## src/rtl/dmem_arbiter_if.sv

```systemverilog
// Bundle of the dmem_arbiter request, response and memory-port signals.
//   slave  : arbiter side (takes requests/flush/read data, drives grants/responses/memory strobes)
//   master : environment side (requesters, branch unit and data memory)
// Request lanes : reqN_valid/ready/wr_en/addr/data/tag, N = 0, 1
// Response      : rsp_valid/port/tag/data, err
// Memory port   : dmem_wr_en/rd_en/addr/data_out out, dmem_valid_in/valid_addr_in/data_in back
interface dmem_arbiter_if #(
  parameter int unsigned AW    = 10,
  parameter int unsigned TAG_W = 5
);
  logic             flush;
  logic             req0_valid;
  logic             req0_ready;
  logic [3:0]       req0_wr_en;
  logic [31:0]      req0_addr;
  logic [31:0]      req0_data;
  logic [TAG_W-1:0] req0_tag;
  logic             req1_valid;
  logic             req1_ready;
  logic [3:0]       req1_wr_en;
  logic [31:0]      req1_addr;
  logic [31:0]      req1_data;
  logic [TAG_W-1:0] req1_tag;
  logic             rsp_valid;
  logic             rsp_port;
  logic [TAG_W-1:0] rsp_tag;
  logic [31:0]      rsp_data;
  logic             err;
  logic [3:0]       dmem_wr_en;
  logic             dmem_rd_en;
  logic [31:0]      dmem_addr;
  logic [31:0]      dmem_data_out;
  logic             dmem_valid_in;
  logic [AW-1:0]    dmem_valid_addr_in;
  logic [31:0]      dmem_data_in;

  modport slave (
    input  flush,
    input  req0_valid, req0_wr_en, req0_addr, req0_data, req0_tag,
    output req0_ready,
    input  req1_valid, req1_wr_en, req1_addr, req1_data, req1_tag,
    output req1_ready,
    output rsp_valid, rsp_port, rsp_tag, rsp_data, err,
    output dmem_wr_en, dmem_rd_en, dmem_addr, dmem_data_out,
    input  dmem_valid_in, dmem_valid_addr_in, dmem_data_in
  );

  modport master (
    output flush,
    output req0_valid, req0_wr_en, req0_addr, req0_data, req0_tag,
    input  req0_ready,
    output req1_valid, req1_wr_en, req1_addr, req1_data, req1_tag,
    input  req1_ready,
    input  rsp_valid, rsp_port, rsp_tag, rsp_data, err,
    input  dmem_wr_en, dmem_rd_en, dmem_addr, dmem_data_out,
    output dmem_valid_in, dmem_valid_addr_in, dmem_data_in
  );
endinterface

```

## src/rtl/dmem_arbiter.sv

```systemverilog
// Round-robin arbiter sharing one data-memory port between two retire lanes.
// Issues one registered access per grant, tracks a single outstanding load, and returns
// its data tagged with the requester's ROB tag. A flush kills any in-flight load.
// Ports:
//   clk, rst : clock, asynchronous active-high reset
//   bus      : dmem_arbiter_if.slave (requests, grants, responses, memory port, flush)
// Optional: define DMEM_ARB_TIMEOUT_EN to abort a load after TIMEOUT cycles in WAIT_RD
// with an err pulse; otherwise the load waits indefinitely and err stays 0.
module dmem_arbiter #(
  parameter int unsigned MEM_DEPTH = 1024,
  parameter int unsigned TAG_W     = 5,
  parameter int unsigned TIMEOUT   = 64
) (
  input logic           clk,
  input logic           rst,
  dmem_arbiter_if.slave bus
);
  localparam int unsigned AW = $clog2(MEM_DEPTH);

  typedef enum logic [0:0] {StIdle, StWaitRd} state_e;

  state_e           state_q, state_d;
  logic             rr_q, rr_d;
  logic [3:0]       dmem_wr_en_q, dmem_wr_en_d;
  logic             dmem_rd_en_q, dmem_rd_en_d;
  logic [31:0]      dmem_addr_q, dmem_addr_d;
  logic [31:0]      dmem_data_q, dmem_data_d;
  logic             rsp_valid_q, rsp_valid_d;
  logic             rsp_port_q, rsp_port_d;
  logic [TAG_W-1:0] rsp_tag_q, rsp_tag_d;
  logic [31:0]      rsp_data_q, rsp_data_d;
  logic             err_q, err_d;
  logic             pend_port_q, pend_port_d;
  logic [TAG_W-1:0] pend_tag_q, pend_tag_d;

  logic             grant0, grant1, xfer_port;
  logic [3:0]       sel_wr_en;
  logic [31:0]      sel_addr, sel_data;
  logic [TAG_W-1:0] sel_tag;
  logic             hit, timeout_hit;

  always_comb begin
    grant0 = 1'b0;
    grant1 = 1'b0;
    if (state_q == StIdle && !bus.flush) begin
      grant0 = bus.req0_valid && (!bus.req1_valid || !rr_q);
      grant1 = bus.req1_valid && (!bus.req0_valid || rr_q);
    end
  end

  assign bus.req0_ready = grant0;
  assign bus.req1_ready = grant1;

  assign xfer_port = grant1;
  assign sel_wr_en = xfer_port ? bus.req1_wr_en : bus.req0_wr_en;
  assign sel_addr  = xfer_port ? bus.req1_addr  : bus.req0_addr;
  assign sel_data  = xfer_port ? bus.req1_data  : bus.req0_data;
  assign sel_tag   = xfer_port ? bus.req1_tag   : bus.req0_tag;

  // dmem_addr_q only changes on a grant, so it still holds the load address in WAIT_RD.
  assign hit = (state_q == StWaitRd) && bus.dmem_valid_in &&
               (bus.dmem_valid_addr_in == dmem_addr_q[AW-1:0]);

`ifdef DMEM_ARB_TIMEOUT_EN
  localparam int unsigned CntW = (TIMEOUT > 1) ? $clog2(TIMEOUT) : 1;
  logic [CntW-1:0] cnt_q, cnt_d;

  assign timeout_hit = (state_q == StWaitRd) && (cnt_q == CntW'(TIMEOUT - 1));

  always_comb begin
    cnt_d = '0;
    if (!bus.flush && state_q == StWaitRd && !hit && !timeout_hit) begin
      cnt_d = cnt_q + 1'b1;
    end
  end

  always_ff @(posedge clk or posedge rst) begin
    if (rst) begin
      cnt_q <= '0;
    end else begin
      cnt_q <= cnt_d;
    end
  end
`else
  logic unused_timeout;
  assign unused_timeout = (TIMEOUT != 0);
  assign timeout_hit    = 1'b0;
`endif

  always_comb begin
    state_d      = state_q;
    rr_d         = rr_q;
    dmem_wr_en_d = 4'h0;
    dmem_rd_en_d = 1'b0;
    dmem_addr_d  = dmem_addr_q;
    dmem_data_d  = dmem_data_q;
    rsp_valid_d  = 1'b0;
    rsp_port_d   = rsp_port_q;
    rsp_tag_d    = rsp_tag_q;
    rsp_data_d   = rsp_data_q;
    err_d        = 1'b0;
    pend_port_d  = pend_port_q;
    pend_tag_d   = pend_tag_q;
    if (bus.flush) begin
      // Flush beats a same-cycle hit or timeout: the load simply vanishes.
      state_d = StIdle;
    end else begin
      unique case (state_q)
        StIdle: begin
          if (grant0 || grant1) begin
            rr_d         = ~xfer_port;
            dmem_wr_en_d = sel_wr_en;
            dmem_rd_en_d = (sel_wr_en == 4'h0);
            dmem_addr_d  = sel_addr;
            dmem_data_d  = sel_data;
            if (sel_wr_en != 4'h0) begin
              // Stores complete on issue.
              rsp_valid_d = 1'b1;
              rsp_port_d  = xfer_port;
              rsp_tag_d   = sel_tag;
              rsp_data_d  = 32'h0;
            end else begin
              state_d     = StWaitRd;
              pend_port_d = xfer_port;
              pend_tag_d  = sel_tag;
            end
          end
        end
        StWaitRd: begin
          if (hit) begin
            rsp_valid_d = 1'b1;
            rsp_port_d  = pend_port_q;
            rsp_tag_d   = pend_tag_q;
            rsp_data_d  = bus.dmem_data_in;
            state_d     = StIdle;
          end else if (timeout_hit) begin
            err_d      = 1'b1;
            rsp_port_d = pend_port_q;
            rsp_tag_d  = pend_tag_q;
            state_d    = StIdle;
          end
        end
        default: state_d = StIdle;
      endcase
    end
  end

  always_ff @(posedge clk or posedge rst) begin
    if (rst) begin
      state_q      <= StIdle;
      rr_q         <= 1'b0;
      dmem_wr_en_q <= 4'h0;
      dmem_rd_en_q <= 1'b0;
      dmem_addr_q  <= 32'h0;
      dmem_data_q  <= 32'h0;
      rsp_valid_q  <= 1'b0;
      rsp_port_q   <= 1'b0;
      rsp_tag_q    <= '0;
      rsp_data_q   <= 32'h0;
      err_q        <= 1'b0;
      pend_port_q  <= 1'b0;
      pend_tag_q   <= '0;
    end else begin
      state_q      <= state_d;
      rr_q         <= rr_d;
      dmem_wr_en_q <= dmem_wr_en_d;
      dmem_rd_en_q <= dmem_rd_en_d;
      dmem_addr_q  <= dmem_addr_d;
      dmem_data_q  <= dmem_data_d;
      rsp_valid_q  <= rsp_valid_d;
      rsp_port_q   <= rsp_port_d;
      rsp_tag_q    <= rsp_tag_d;
      rsp_data_q   <= rsp_data_d;
      err_q        <= err_d;
      pend_port_q  <= pend_port_d;
      pend_tag_q   <= pend_tag_d;
    end
  end

  assign bus.dmem_wr_en    = dmem_wr_en_q;
  assign bus.dmem_rd_en    = dmem_rd_en_q;
  assign bus.dmem_addr     = dmem_addr_q;
  assign bus.dmem_data_out = dmem_data_q;
  assign bus.rsp_valid     = rsp_valid_q;
  assign bus.rsp_port      = rsp_port_q;
  assign bus.rsp_tag       = rsp_tag_q;
  assign bus.rsp_data      = rsp_data_q;
  assign bus.err           = err_q;
endmodule

```

## src/flat_wrapper.sv

```systemverilog
// flat-port wrapper written by rule: the top's interface ports become plain ports
module dmem_arbiter_flat 
#(
  parameter int unsigned MEM_DEPTH = 1024,
  parameter int unsigned TAG_W     = 5,
  parameter int unsigned TIMEOUT   = 64
)
  (clk, rst, bus_flush, bus_req0_valid, bus_req0_wr_en, bus_req0_addr, bus_req0_data, bus_req0_tag, bus_req0_ready, bus_req1_valid, bus_req1_wr_en, bus_req1_addr, bus_req1_data, bus_req1_tag, bus_req1_ready, bus_rsp_valid, bus_rsp_port, bus_rsp_tag, bus_rsp_data, bus_err, bus_dmem_wr_en, bus_dmem_rd_en, bus_dmem_addr, bus_dmem_data_out, bus_dmem_valid_in, bus_dmem_valid_addr_in, bus_dmem_data_in);
  dmem_arbiter_if #(.AW(10), .TAG_W(TAG_W)) bus_i ();
  input logic clk;
  input logic rst;
  input wire logic [$bits(bus_i.flush)-1:0] bus_flush;
  input wire logic [$bits(bus_i.req0_valid)-1:0] bus_req0_valid;
  input wire logic [$bits(bus_i.req0_wr_en)-1:0] bus_req0_wr_en;
  input wire logic [$bits(bus_i.req0_addr)-1:0] bus_req0_addr;
  input wire logic [$bits(bus_i.req0_data)-1:0] bus_req0_data;
  input wire logic [$bits(bus_i.req0_tag)-1:0] bus_req0_tag;
  output wire logic [$bits(bus_i.req0_ready)-1:0] bus_req0_ready;
  input wire logic [$bits(bus_i.req1_valid)-1:0] bus_req1_valid;
  input wire logic [$bits(bus_i.req1_wr_en)-1:0] bus_req1_wr_en;
  input wire logic [$bits(bus_i.req1_addr)-1:0] bus_req1_addr;
  input wire logic [$bits(bus_i.req1_data)-1:0] bus_req1_data;
  input wire logic [$bits(bus_i.req1_tag)-1:0] bus_req1_tag;
  output wire logic [$bits(bus_i.req1_ready)-1:0] bus_req1_ready;
  output wire logic [$bits(bus_i.rsp_valid)-1:0] bus_rsp_valid;
  output wire logic [$bits(bus_i.rsp_port)-1:0] bus_rsp_port;
  output wire logic [$bits(bus_i.rsp_tag)-1:0] bus_rsp_tag;
  output wire logic [$bits(bus_i.rsp_data)-1:0] bus_rsp_data;
  output wire logic [$bits(bus_i.err)-1:0] bus_err;
  output wire logic [$bits(bus_i.dmem_wr_en)-1:0] bus_dmem_wr_en;
  output wire logic [$bits(bus_i.dmem_rd_en)-1:0] bus_dmem_rd_en;
  output wire logic [$bits(bus_i.dmem_addr)-1:0] bus_dmem_addr;
  output wire logic [$bits(bus_i.dmem_data_out)-1:0] bus_dmem_data_out;
  input wire logic [$bits(bus_i.dmem_valid_in)-1:0] bus_dmem_valid_in;
  input wire logic [$bits(bus_i.dmem_valid_addr_in)-1:0] bus_dmem_valid_addr_in;
  input wire logic [$bits(bus_i.dmem_data_in)-1:0] bus_dmem_data_in;
  assign bus_i.flush = bus_flush;
  assign bus_i.req0_valid = bus_req0_valid;
  assign bus_i.req0_wr_en = bus_req0_wr_en;
  assign bus_i.req0_addr = bus_req0_addr;
  assign bus_i.req0_data = bus_req0_data;
  assign bus_i.req0_tag = bus_req0_tag;
  assign bus_req0_ready = bus_i.req0_ready;
  assign bus_i.req1_valid = bus_req1_valid;
  assign bus_i.req1_wr_en = bus_req1_wr_en;
  assign bus_i.req1_addr = bus_req1_addr;
  assign bus_i.req1_data = bus_req1_data;
  assign bus_i.req1_tag = bus_req1_tag;
  assign bus_req1_ready = bus_i.req1_ready;
  assign bus_rsp_valid = bus_i.rsp_valid;
  assign bus_rsp_port = bus_i.rsp_port;
  assign bus_rsp_tag = bus_i.rsp_tag;
  assign bus_rsp_data = bus_i.rsp_data;
  assign bus_err = bus_i.err;
  assign bus_dmem_wr_en = bus_i.dmem_wr_en;
  assign bus_dmem_rd_en = bus_i.dmem_rd_en;
  assign bus_dmem_addr = bus_i.dmem_addr;
  assign bus_dmem_data_out = bus_i.dmem_data_out;
  assign bus_i.dmem_valid_in = bus_dmem_valid_in;
  assign bus_i.dmem_valid_addr_in = bus_dmem_valid_addr_in;
  assign bus_i.dmem_data_in = bus_dmem_data_in;
  dmem_arbiter #(.MEM_DEPTH(MEM_DEPTH), .TAG_W(TAG_W), .TIMEOUT(TIMEOUT)) u_core (.clk(clk), .rst(rst), .bus(bus_i));
endmodule
```

## config.mk

```make
export PLATFORM = ihp-sg13g2
export DESIGN_NAME = dmem_arbiter_flat
export DESIGN_NICKNAME = d
export VERILOG_FILES = /design/src/rtl/dmem_arbiter_if.sv /design/src/rtl/dmem_arbiter.sv /design/src/flat_wrapper.sv
export SDC_FILE = /design/constraint.sdc
export NUM_CORES = 1
export LEC_CHECK = 0
export ABC_AREA = 1
export BUFFER_PORTS_ARGS = -buffer_cell sg13g2_buf_1
export CORE_MARGIN = 30
export CORE_UTILIZATION = 25
export DETAILED_ROUTE_END_ITERATION = 10
export PLACE_DENSITY_LB_ADDON = 0.1
export SYNTH_ARGS = -nofsm -noshare
export SYNTH_HDL_FRONTEND = slang
export SYNTH_SLANG_ARGS = --single-unit
```

## constraint.sdc

```tcl
create_clock -name clk -period 4.65 [get_ports clk]
set_input_delay 0.2325 -clock clk [delete_from_list [all_inputs] [get_ports clk]]
set_output_delay 0.2325 -clock clk [all_outputs]
set_load 0.005 [all_outputs]
```

# --- Yosys cells after proc, flatten, opt, wreduce, memory -nomap -nowiden ---
# Cells that the tools add are included.
word_totals:
  input_bits: 194
  output_inout_bits: 111
  wordCells: 71
  ff_bits: 116
classes:
  reduce_logical: 17
  muxes: 34
  bitwise: 4
  eq_ne: 4
ops:
  columns: ["op", "n"]
  rows:
  - ["$mux 32", 5]
  - ["$pmux 32 s2", 1]
  - ["$mux 5", 4]
  - ["$mux 1", 16]
  - ["$mux 4", 4]
  - ["$eq 10x10->1", 1]
  - ["$pmux 5 s2", 1]
  - ["$reduce_and 4->1", 2]
  - ["$ne 2x2->1 const B", 3]
  - ["$pmux 1 s2", 3]
  - ["$logic_and 1x1->1", 5]
  - ["$logic_not 1->1", 4]
  - ["$logic_not 4->1", 1]
  - ["$not 1->1", 4]
  - ["$reduce_bool 4->1", 1]
  - ["$logic_or 1x1->1", 3]
  - ["$reduce_and 3->1", 1]

# --- Depth between registers and ports, before layout ---
# Gate-level depths: netlist of the first run.
logic_depth:
  depth_word: 10
  depth_mapped: 15
  ltp_nobuf: 12

# --- Worst setup path before layout of the first run ---
# No wires, ideal clock.
synth_path:
  path_kind: "input to register"
  start: "input bus_flush"
  end: "register u_core.rsp_data_q[0] (netlist: u_core.bus.rsp_data[0])"
  setup_time_ns: 0.118
  arrival_ns: 1.085
  required_ns: 4.532
  stages: 14
  path_buffers: 3
  path_slack_ns: 3.447
  path_cell_list: "nor2_2 > nand3_1 > buf_4 > nand2_1 > nand2_1 > nor2_2 > nand2_2 > nand2_2 > nand2_2 > nand2_2 > buf_8 > buf_16 > nand2_1 > nand2_1"
synth_via:
  elab_chain_cells: 7
  elab_cells_between_ends: 11
  classes_between: "eq/ne (2); mux (3); bitwise (1); reduce/logical (5)"
synth_rtl:
  columns: ["element", "line_no", "rtl"]
  rows:
  - ["from (decl)", "flat_wrapper.sv:12", "input wire logic [$bits(bus_i.flush)-1:0] bus_flush;"]
  - ["$logic_not 1->1", "dmem_arbiter.sv:45", "if (state_q == StIdle && !bus.flush) begin"]
  - ["$logic_and 1x1->1", "dmem_arbiter.sv:45", null]
  - ["$mux 1", "dmem_arbiter.sv:45", null]
  - ["$mux 4", "dmem_arbiter.sv:55", "assign sel_wr_en = xfer_port ? bus.req1_wr_en : bus.req0_wr_en;"]
  - ["$reduce_bool 4->1", "dmem_arbiter.sv:116", "if (sel_wr_en != 4'h0) begin"]
  - ["$ne 2x2->1 (no source line)", null, null]
  - ["$reduce_and 4->1 (no source line) *", null, null]
  - ["to (signal assigned)", "dmem_arbiter.sv:173", "rsp_data_q <= rsp_data_d;"]
  - ["to (decl)", "dmem_arbiter.sv:31", "logic [31:0] rsp_data_q, rsp_data_d;"]
# Every way passes the cells marked *; elsewhere a longest branch is shown, timed or not.
# A chain may end at the register's enable or synchronous reset.

# --- Final worst setup path of the first run ---
layout_path:
  start: "register u_core.state_q"
  end: "register u_core.rsp_data_q[23] (netlist: u_core.bus.rsp_data[23])"
layout_via:
  elab_chain_cells: 7
  elab_cells_between_ends: 14
  classes_between: "eq/ne (3); mux (4); bitwise (1); reduce/logical (6)"
layout_rtl:
  columns: ["element", "line_no", "rtl"]
  rows:
  - ["from (decl)", "dmem_arbiter.sv:22", "state_e state_q, state_d;"]
  - ["from (signal assigned)", "dmem_arbiter.sv:150", "state_q <= StIdle;"]
  - ["from (signal assigned)", "dmem_arbiter.sv:164", "state_q <= state_d;"]
  - ["$not 1->1 (no source line)", null, null]
  - ["$logic_and 1x1->1", "dmem_arbiter.sv:45", null]
  - ["$mux 1", "dmem_arbiter.sv:45", null]
  - ["$mux 4", "dmem_arbiter.sv:55", null]
  - ["$reduce_bool 4->1", "dmem_arbiter.sv:116", null]
  - ["$ne 2x2->1 (no source line)", null, null]
  - ["$reduce_and 4->1 (no source line)", null, null]
# Parallel ways exist; a longest one is shown, timed or not.

==> results of run 1 <==
worst max-delay path by stage:
stage | to | slack [ns] | cells after the start
global placement | u_core.bus.rsp_data[24] | 2.48 | 16
CTS | u_core.bus.rsp_data[22] | 2.50 | 15
finish | u_core.bus.rsp_data[23] | 2.55 | 15
detailed placement | u_core.bus.rsp_data[22] | 2.43 | 16
floorplan | u_core.bus.dmem_addr[0] | 2.22 | 1
global route | u_core.bus.rsp_data[27] | 2.27 | 15
cells in the final DEF, fill, tap and decap left out:
cell and instances:
nor3_1 1, inv_4 1, dlygate4sd3_1 10, nand2b_1 2
nand3_1 46, nor2_1 75, a21o_1 1, buf_1 384
nor2_2 3, inv_1 37, nand2_1 163, a21oi_1 74
inv_2 2, mux2_1 4, tielo 1, buf_8 33
nand2_2 10, buf_16 16, o21ai_1 79, a22oi_1 1
nor3_2 1, dfrbpq_1 116, a21oi_2 1
layout make-up:
cell class	count	area, sq um
clock buffer	49	1500
clock inverter	12	65.3
fill	2704	26000
inverter	28	161
multi-input combinational	461	3830
sequential	116	5680
tie	1	7.26
timing repair buffer	394	2950
stage by stage:
stage	setup slack [ns]	power (mW)	hold WS, ns	utilization (%)	instance area (sq um)
2_1_floorplan	2.22	1.86	0.268	-	10100
3_3_place_gp	2.48	2.10	0.275	31.0	12500
6_report	2.55	3.51	0.0430	35.3	14200
5_1_grt	2.27	3.67	0.000499	35.3	14200
3_5_place_dp	2.43	2.09	0.278	31.0	12500
4_1_cts	2.50	3.54	0.00637	34.9	14000
state kept, by name, indices dropped and copies added (netlist names), 4 cells and up:
| signal | count |
|---|---|
| u_core.bus.rsp_tag | 5 |
| u_core.bus.dmem_wr_en | 4 |
| u_core.bus.rsp_data | 32 |
| u_core.bus.dmem_addr | 32 |
| u_core.bus.dmem_data_out | 32 |
| u_core.pend_tag_q | 5 |
report_power, final:
group,internal [mW],switching (mW)
registers,1.60,0.0694
logic,0.166,0.246
clock network,1.03,0.406
total,2.79,0.721
tightest hold or removal path: stages:
cell     delay [ns]
buf_1          0.05
nand3_1        0.04
nand2_1        0.04
cells by family (layout without fill, tap and decap cells):
group	count (synthesis)	count (layout)
AO/OA/AOI/OAI	156	156
buffers and inverters	73	483
flip-flops	116	116
multiplexers	4	4
other	1	1
AND/OR/NAND/NOR	301	301
per-layer routing:
layer	GRT usage (%)	share of wire [%]
Metal5	0	0
Metal4	0.0750	0.87
Metal3	12.7	52
Metal2	14.6	48
==> flow_metrics.env, run 1 <==
export IMPL_synthSimpleGateAreaFrac_pct=23.0
export IMPL_wl_metal3_um=18200
export IMPL_clockRootBuffer="buf_8"
export IMPL_dp_cells=990
export IMPL_gp_congestion=0.627
export IMPL_num_vias=5693
export IMPL_yosysMostFrequentCell="nand2_1"
export IMPL_reg2reg_depth=15
export IMPL_critical_path_top_delay_family="simple AND/OR/NAND/NOR gates"
export IMPL_synth_ff_type="dfrbpq_1"
export IMPL_wl_per_cell_um=33.3
export IMPL_cts_tree="built"
export IMPL_max_slew_margin_pct=89.0
export IMPL_die_w_um=261
export IMPL_io_pins=305
export IMPL_overflow=0
export IMPL_ant_nets=0
export IMPL_grt_max_degree=17
export IMPL_clock_sinks=116
export IMPL_critPathBufInv=4
export IMPL_syn_num_nets=845
export IMPL_synth_common_cells="163 x nand2_1, 116 x dfrbpq_1, 79 x o21ai_1, 75 x nor2_1, 74 x a21oi_1"
export IMPL_startpoint_type="register"
export IMPL_die_h_um=261
export IMPL_synth_area_sq_um=10100
export IMPL_maxCapViolCount=0
export IMPL_slowest_stage="nand3_1"
export IMPL_leakage_nw=1690
export IMPL_fmax_ghz=0.475
export IMPL_synthToLayoutAreaGrowth_pct=40.2
export IMPL_finalSetupViolations=0
export IMPL_avgSynthCellArea_sq_um=15.6
export IMPL_diodes=0
export IMPL_cts_clk_slew_worst_paths_ns=0.02
export IMPL_hp_start="bus_dmem_data_in[24]"
export IMPL_fin_cells=1061
export IMPL_ys_ff_latch=116
export IMPL_finalSetupTns_ns=0
export IMPL_rrSetupSlack_ns=2.55
export IMPL_metal2_length_um=16800
export IMPL_port_buffers=303
export IMPL_min_to="u_core.bus.rsp_data[24]"
export IMPL_cts_buffer_depth=3
export IMPL_critPathKind="register to register"
export IMPL_crit_start="u_core.state_q"
export IMPL_ys_seq_area_share_pct=56.1
export IMPL_synth_compound_area_share_pct=14.1
export IMPL_worstPathMaxFanout=8
export IMPL_max_slew_worst_pin_slew_ns=0.277
export IMPL_r2r_start="u_core.state_q"
export IMPL_period_share_pct=45.3
export IMPL_taps=0
export IMPL_power_density_nw_per_um2=247
export IMPL_netlist_instances=651
export IMPL_grt_pass1_wl_um=50600
export IMPL_cts_resized=0
export IMPL_synthMuxAreaShare_pct=0.717
export IMPL_num_rows=53
export IMPL_drt_iter0_drc=258
export IMPL_ys_top_cells_by_area="dfrbpq_1 56%, nand2_1 12%, o21ai_1 7.1%, a21oi_1 6.6%, nor2_1 5.4%"
export IMPL_vdd_drop_max_v=0.00557
export IMPL_via_per_inst=5.37
export IMPL_wirelength_um=35300
export IMPL_critical_path_cell_chain="nor2_2 -> nand3_1 -> buf_1 -> nand2_1 -> nand2_1 -> nor2_2 -> nand2_2 -> nand2_2 -> nand2_2 -> nand2_2 -> buf_1 -> buf_1 -> buf_1 -> nand2_1 -> nand2_1"
export IMPL_r2r_end="u_core.bus.rsp_data[23]"
export IMPL_core_area_sq_um=40200
export IMPL_firstDrtPassIters=4
export IMPL_htreeDepth=5
export IMPL_cp_data_arrival_time_ns=2.35
export IMPL_die_area_sq_um=68300
export IMPL_max_stage_delay_ns=0.26
export IMPL_cts_setup_buffers=0
export IMPL_drv_fanout=1
export IMPL_clock_latency_ns=0.37
export IMPL_drive_above_1_share_pct=6.31
export IMPL_endpoint_kind="register"
export IMPL_synth_comb_area_leader="simple AND/OR/NAND/NOR gates"
export IMPL_cts_hold_fix_buffers=0
export IMPL_cts_buffers_inserted=49
export IMPL_holdPathStages=3
export IMPL_rsz0062_at_grt="no"
export IMPL_grt_pass1_vias=6560
export IMPL_synth_xor_area_share_pct=0
export IMPL_yosysWarnings=1
export IMPL_drc=0
export IMPL_antenna_found_initial=0
export IMPL_violations="fanout limit"
export IMPL_dp_hpwl_um=29900
export IMPL_post_synth_top_area_cell="dfrbpq_1"
export IMPL_metal4_length_um=306
export IMPL_outcome="finished with violations"
export IMPL_holdCritPathClass="input pin to register"
export IMPL_track_usage_pct=6.79
export IMPL_clock_skew_ns=0.0148
export IMPL_synth_cell_types=24
export IMPL_synth_top_area_share_pct=56.1
export IMPL_start_util_pct=25.2
export IMPL_slew_viol_final=0
export IMPL_hold_violations=0
export IMPL_fin_nets=1245
export IMPL_fin_crit_ns=2.10
export IMPL_crit_required_ns=4.89
(Power assumes the default switching activity.)
==> run 2: changes to the inputs <==
--- a/config.mk
+++ b/config.mk
@@ -5,7 +5,7 @@
 export SDC_FILE = /design/constraint.sdc
 export NUM_CORES = 1
 export LEC_CHECK = 0
-export ABC_AREA = 1
+export ABC_AREA = 0
 export BUFFER_PORTS_ARGS = -buffer_cell sg13g2_buf_1
 export CORE_MARGIN = 30
 export CORE_UTILIZATION = 25
==> constraint.sdc (replaced) <==
create_clock -name clk -period 1.95 [get_ports clk]
set_input_delay 0.0975 -clock clk [delete_from_list [all_inputs] [get_ports clk]]
set_output_delay 0.0975 -clock clk [all_outputs]
set_load 0.005 [all_outputs]
==> run 2 against run 1 <==
- the run still ends with fanout limit unresolved
- clock skew is 0.012 ns lower
- total power grew 140%
- critical path depth decreased by 6
- cell count grew 12%
- worst setup slack worse by 2.4 ns
- critical path type unchanged
==> flow_metrics.env, run 2 <==
export IMPL_grt_pass1_vias=6823
export IMPL_max_slew_margin_pct=87.0
export IMPL_yosysWarnings=1
export IMPL_most_common_layout_cells="384 x buf_1, 171 x dlygate4sd3_1, 116 x dfrbpq_1"
export IMPL_die_area_sq_um=69700
export IMPL_fin_crit_ns=1.78
export IMPL_max_stage_delay_ns=0.39
export IMPL_period_share_pct=91.1
export IMPL_firstDrtPassIters=5
export IMPL_violations="fanout limit"
export IMPL_synthToLayoutAreaGrowth_pct=64.4
export IMPL_synthSimpleGateAreaFrac_pct=18.6
export IMPL_taps=0
export IMPL_fin_nets=1369
export IMPL_drv_fanout=1
export IMPL_worstPathMaxFanout=8
export IMPL_syn_num_nets=795
export IMPL_avgSynthCellArea_sq_um=17.3
export IMPL_finalSetupViolations=0
export IMPL_netlist_instances=601
export IMPL_synth_ff_type="dfrbpq_1"
export IMPL_grt_pass1_wl_um=52400
export IMPL_ys_seq_area_share_pct=54.6
export IMPL_hold_violations=0
export IMPL_endpoint_kind="register"
export IMPL_clockRootBuffer="buf_8"
export IMPL_fmax_ghz=0.563
export IMPL_post_synth_top_area_cell="dfrbpq_1"
export IMPL_utilization_pct=41.9
export IMPL_synthMuxAreaShare_pct=1.92
export IMPL_p_clk_share_pct=40.2
export IMPL_slowest_stage="dlygate4sd3_1"
export IMPL_track_usage_pct=6.89
export IMPL_clock_sinks=116
export IMPL_drc=0
export IMPL_holdCritPathClass="input pin to async pin"
export IMPL_ys_top_cells_by_area="dfrbpq_1 55%, o21ai_1 9.0%, a21oi_1 6.2%, and2_1 5.7%, nand2_1 5.2%"
export IMPL_synth_top_area_share_pct=54.6
export IMPL_via_per_inst=5.12
export IMPL_internal_power_mw=6.91
export IMPL_maxCapViolCount=0
export IMPL_comb_power_share_pct=15.1
export IMPL_cp_data_arrival_time_ns=2.02
export IMPL_critical_path_top_delay_family="buffers and inverters"
export IMPL_die_w_um=264
export IMPL_htreeDepth=5
export IMPL_yosysMostFrequentCell="dfrbpq_1"
export IMPL_cts_clk_slew_worst_paths_ns=0.03
export IMPL_start_util_pct=25.5
export IMPL_ys_ff_latch=116
export IMPL_num_vias=6070
export IMPL_synth_compound_area_share_pct=16.6
export IMPL_clock_latency_ns=0.36
export IMPL_slew_viol_final=0
export IMPL_overflow=0
export IMPL_cts_tree="built"
export IMPL_synth_comb_area_leader="simple AND/OR/NAND/NOR gates"
export IMPL_synth_cell_types=30
export IMPL_seqPwrFrac_pct=44.6
export IMPL_ant_nets=0
export IMPL_p_switching_mw=1.61
export IMPL_critPathBufInv=5
export IMPL_p_total_mw=8.52
export IMPL_antenna_found_initial=0
export IMPL_max_slew_worst_pin_slew_ns=0.325
export IMPL_post_dp_cell_area_sq_um=12700
export IMPL_clock_skew_ns=0.00311
export IMPL_wl_per_cell_um=30.6
export IMPL_drt_iter0_drc=226
export IMPL_diodes=0
export IMPL_startpoint_type="register"
export IMPL_dp_cells=951
export IMPL_stdcell_area_sq_um=17100
export IMPL_finalSetupTns_ns=0
export IMPL_gp_congestion=0.601
export IMPL_synth_area_sq_um=10400
export IMPL_leakage_nw=1600
export IMPL_wl_metal3_um=17400
export IMPL_crit_required_ns=2.19
export IMPL_cts_resized=0
export IMPL_vdd_drop_max_v=0.00892
export IMPL_power_density_nw_per_um2=498
export IMPL_wirelength_um=36300
export IMPL_critical_path_cell_chain="nor2_2 -> nand3_1 -> buf_4 -> buf_1 -> buf_1 -> buf_1 -> a21oi_1 -> o21ai_1 -> dlygate4sd3_1"
export IMPL_port_buffers=303
export IMPL_metal2_length_um=18400
export IMPL_num_rows=53
export IMPL_switching_share_pct=18.9
export IMPL_crit_top_cell="buf_1"
export IMPL_core_area_sq_um=40800
export IMPL_fill_cells=2584
export IMPL_cts_buffers_inserted=49
export IMPL_outcome="finished with violations"
export IMPL_synth_common_cells="116 x dfrbpq_1, 103 x o21ai_1, 74 x nand2_1, 71 x a21oi_1, 65 x and2_1"
export IMPL_layout_commonest_cell="buf_1"
export IMPL_dp_hpwl_um=29400
export IMPL_fin_cells=1185
export IMPL_io_pins=305
export IMPL_die_h_um=264
export IMPL_cts_buffer_depth=3
export IMPL_grt_max_degree=17
export IMPL_synth_xor_area_share_pct=1.40
export IMPL_drive_above_1_share_pct=8.35
export IMPL_metal4_length_um=516
export IMPL_critPathKind="register to register"
export IMPL_rsz0062_at_grt="no"
## run 2: cell count changes after synthesis, sizes merged, moves of 5 or more
cell | before | now
nand2 | 173 | 102
a221oi | 0 | 5
inv | 28 | 16
nor2 | 78 | 3
mux2 | 4 | 11
xnor2 | 0 | 10
o21ai | 79 | 103
nand2b | 2 | 34
and2 | 0 | 65
nand3 | 46 | 4
## run 2: cell type report
cell class,instances,area [sq um],area share (%)
Inverter,16,92.5,0.541
Multi-Input combinational cell,423,4000,23.4
Sequential cell,116,5680,33.2
Timing Repair Buffer,568,5740,33.6
Clock buffer,49,1500,8.80
Clock inverter,12,65.3,0.382
Tie cell,1,7.26,0.0425
## run 2: logic make-up after synthesis
kind of cell,Yosys count
flip-flops,116
other,1
AND/OR/NAND/NOR,217
multiplexers,11
buffers and inverters,61
AO/OA/AOI/OAI,185
XOR/XNOR,10
## run 2: per-layer routing
metal | share of wire (%) | vias up | track usage (%)
Metal4 | 1.4 | 2 | 0
Metal1 | - | 3273 | -
Metal3 | 48 | 54 | 12.0
Metal2 | 51 | 2741 | 16.0
Metal5 | 0.0083 | - | 0
## run 2: final timing paths
check	from	to	slack (ns)	cells past startpoint
hold / removal	rst	u_core.bus.dmem_wr_en[1]	0.01	2
min in group clk	bus_req1_tag[0]	u_core.pend_tag_q[0]	0.02	4
setup reg to reg	u_core.state_q	u_core.bus.dmem_data_out[26]	0.17	9
setup / recovery	u_core.state_q	u_core.bus.dmem_data_out[26]	0.17	9
hold reg to reg	u_core.bus.rsp_data[23]	u_core.bus.rsp_data[23]	0.29	2
max in group asynchronous	rst	u_core.bus.dmem_addr[3]	1.32	5
## run 2: what timing repair did
item	CTS	global route
hold endpoints to repair	103	0
hold buffers	171	0
setup buffers	0	2
setup endpoints to repair	0	35
## run 2: power by group through the flow
stage | registers (mW) | clock network [mW] | logic (mW)
after CTS | 3.81 | 3.48 | 1.30
after global placement | 3.83 | 0 | 0.871
after floorplan | 3.81 | 0 | 0.411
after global routing | 3.83 | 3.61 | 1.42
after detailed placement | 3.82 | 0 | 0.865
final | 3.80 | 3.43 | 1.29
## run 2: through the flow
stage               hold WS [ns]  setup WS (ns)
floorplan                  0.153          0.628
global placement           0.255          0.436
detailed placement         0.256          0.421
CTS                      0.00245         0.0815
global route              0.0149         0.0347
finish                    0.0142          0.174
==> run 3: changes to the inputs <==
--- a/config.mk
+++ b/config.mk
@@ -11,6 +11,8 @@
 export CORE_UTILIZATION = 25
 export DETAILED_ROUTE_END_ITERATION = 10
 export PLACE_DENSITY_LB_ADDON = 0.1
+export RECOVER_POWER = 50
+export SKIP_LAST_GASP = 1
 export SYNTH_ARGS = -nofsm -noshare
 export SYNTH_HDL_FRONTEND = slang
 export SYNTH_SLANG_ARGS = --single-unit
==> run 3 against run 2 <==
- the flow still finishes with violations (fanout limit)
- die area stayed put
- global-route usage stayed put
- critical path depth stayed put
- sequential cell count stayed put
- via count hardly changed
- register-to-register slack hardly changed
- critical path type unchanged
- largest power group unchanged
==> flow_metrics.env, run 3 (synthesis results as in run 2) <==
export IMPL_diodes=0
export IMPL_clock_latency_ns=0.36
export IMPL_max_slew_margin_pct=87.0
export IMPL_maxCapViolCount=0
export IMPL_ant_nets=0
export IMPL_wirelength_um=36300
export IMPL_clockRootBuffer="buf_8"
export IMPL_violations="fanout limit"
export IMPL_startpoint_type="register"
export IMPL_crit_top_cell="buf_1"
export IMPL_start_util_pct=25.5
export IMPL_grt_pass1_wl_um=52400
export IMPL_gp_congestion=0.601
export IMPL_p_total_mw=8.52
export IMPL_grt_pass1_vias=6823
export IMPL_fmax_ghz=0.562
export IMPL_cts_resized=0
export IMPL_post_dp_cell_area_sq_um=12700
export IMPL_max_slew_worst_pin_slew_ns=0.325
export IMPL_slowest_stage="dlygate4sd3_1"
export IMPL_drt_iter0_drc=218
export IMPL_stdcell_area_sq_um=17100
export IMPL_power_density_nw_per_um2=499
export IMPL_grt_max_degree=17
export IMPL_drive_above_1_share_pct=8.10
export IMPL_layout_commonest_cell="buf_1"
export IMPL_drc=0
export IMPL_htreeDepth=5
export IMPL_clock_skew_ns=0.00314
export IMPL_worstPathMaxFanout=8
export IMPL_endpoint_kind="register"
export IMPL_die_area_sq_um=69700
export IMPL_clock_sinks=116
export IMPL_drv_fanout=1
export IMPL_port_buffers=303
export IMPL_wl_per_cell_um=30.7
export IMPL_most_common_layout_cells="386 x buf_1, 171 x dlygate4sd3_1, 116 x dfrbpq_1"
export IMPL_cts_tree="built"
export IMPL_cp_data_arrival_time_ns=2.02
export IMPL_rsz0062_at_grt="no"
export IMPL_critical_path_cell_chain="nor2_2 -> nand3_1 -> buf_4 -> buf_1 -> buf_1 -> buf_1 -> a21oi_1 -> o21ai_1 -> dlygate4sd3_1"
export IMPL_cts_buffer_depth=3
export IMPL_crit_start="u_core.state_q"
export IMPL_via_per_inst=5.12
export IMPL_max_stage_delay_ns=0.39
export IMPL_core_area_sq_um=40800
export IMPL_hp_start="bus_req1_tag[0]"
export IMPL_fin_nets=1369
export IMPL_fin_crit_ns=1.78
export IMPL_cts_buffers_inserted=49
export IMPL_num_vias=6071
export IMPL_cts_clk_slew_worst_paths_ns=0.02
export IMPL_critPathKind="register to register"
export IMPL_hold_violations=0
export IMPL_track_usage_pct=6.89
export IMPL_num_rows=53
export IMPL_finalSetupViolations=0
export IMPL_finalSetupTns_ns=0
export IMPL_crit_required_ns=2.19
export IMPL_dp_hpwl_um=29400
export IMPL_holdCritPathClass="input pin to register"
export IMPL_period_share_pct=91.2
export IMPL_overflow=0
export IMPL_die_w_um=264
export IMPL_leakage_nw=1600
export IMPL_slew_viol_final=0
export IMPL_die_h_um=264
export IMPL_io_pins=305
export IMPL_antenna_found_initial=0
export IMPL_outcome="finished with violations"
export IMPL_vdd_drop_max_v=0.00892
export IMPL_firstDrtPassIters=4
export IMPL_taps=0
export IMPL_r2r_start="u_core.state_q"
export IMPL_synthToLayoutAreaGrowth_pct=64.3
[run 3: changes by cell type in the layout (fill, tap and decap cells not counted)]
cell,previous run,this run
buf_2,8,6
inv_1,25,26
inv_2,3,2
buf_1,384,386
[run 3: critical path, delay by kind of cell (launching register included)]
kind	cells	cell delay, ns
AOI/OAI and AO/OA	2	0.21
buffers and inverters	5	1.03
DFF	1	0.25
and+or+nand+nor	2	0.16
[run 3: timing repair]
| item | in CTS | in global routing |
|---|---|---|
| hold endpoints to repair | 103 | 0 |
| endpoints found under the setup margin | 0 | 35 |
| setup buffers | 0 | 2 |
| hold buffers | 171 | 0 |
[run 3: report_power, final]
group          total, mW  switching (mW)  internal, mW
logic               1.29           0.503         0.787
clock network       3.43           0.980          2.45
registers           3.80           0.125          3.68
[run 3: per-stage QoR]
stage | instances | setup slack (ns) | hold slack [ns] | utilization (%)
floorplan | 601 | 0.628 | 0.153 | -
global placement | 951 | 0.436 | 0.255 | 31.2
detailed placement | 951 | 0.421 | 0.256 | 31.2
CTS | 1183 | 0.0815 | 0.00245 | 41.9
global route | 1185 | 0.0347 | 0.0149 | 41.9
finish | 1185 | 0.171 | 0.0241 | 41.9
[run 3: layout make-up]
cell class | count | area [sq um]
sequential | 116 | 5680
timing repair buffer | 568 | 5740
tie | 1 | 7.26
clock buffer | 49 | 1500
inverter | 16 | 90.7
fill | 2587 | 23700
multi-input combinational | 423 | 4000
clock inverter | 12 | 65.3
[run 3: routing by layer]
layer	global-route usage [%]	up-vias	wire length, um
Metal3	12.0	51	17400
Metal5	0	-	0
Metal1	-	3273	-
Metal2	16.0	2747	18600
Metal4	0	0	343
[run 3: final timing paths]
path / end / slack [ns] / cells after the start
worst max register to register: u_core.bus.dmem_data_out[26] / 0.17 / 9
worst min-delay path: u_core.pend_tag_q[0] / 0.02 / 4
max in group asynchronous: u_core.bus.dmem_addr[3] / 1.11 / 5
worst max-delay path: u_core.bus.dmem_data_out[26] / 0.17 / 9
min in group asynchronous: u_core.bus.dmem_wr_en[1] / 0.11 / 2
worst min register to register: u_core.bus.rsp_data[23] / 0.29 / 2
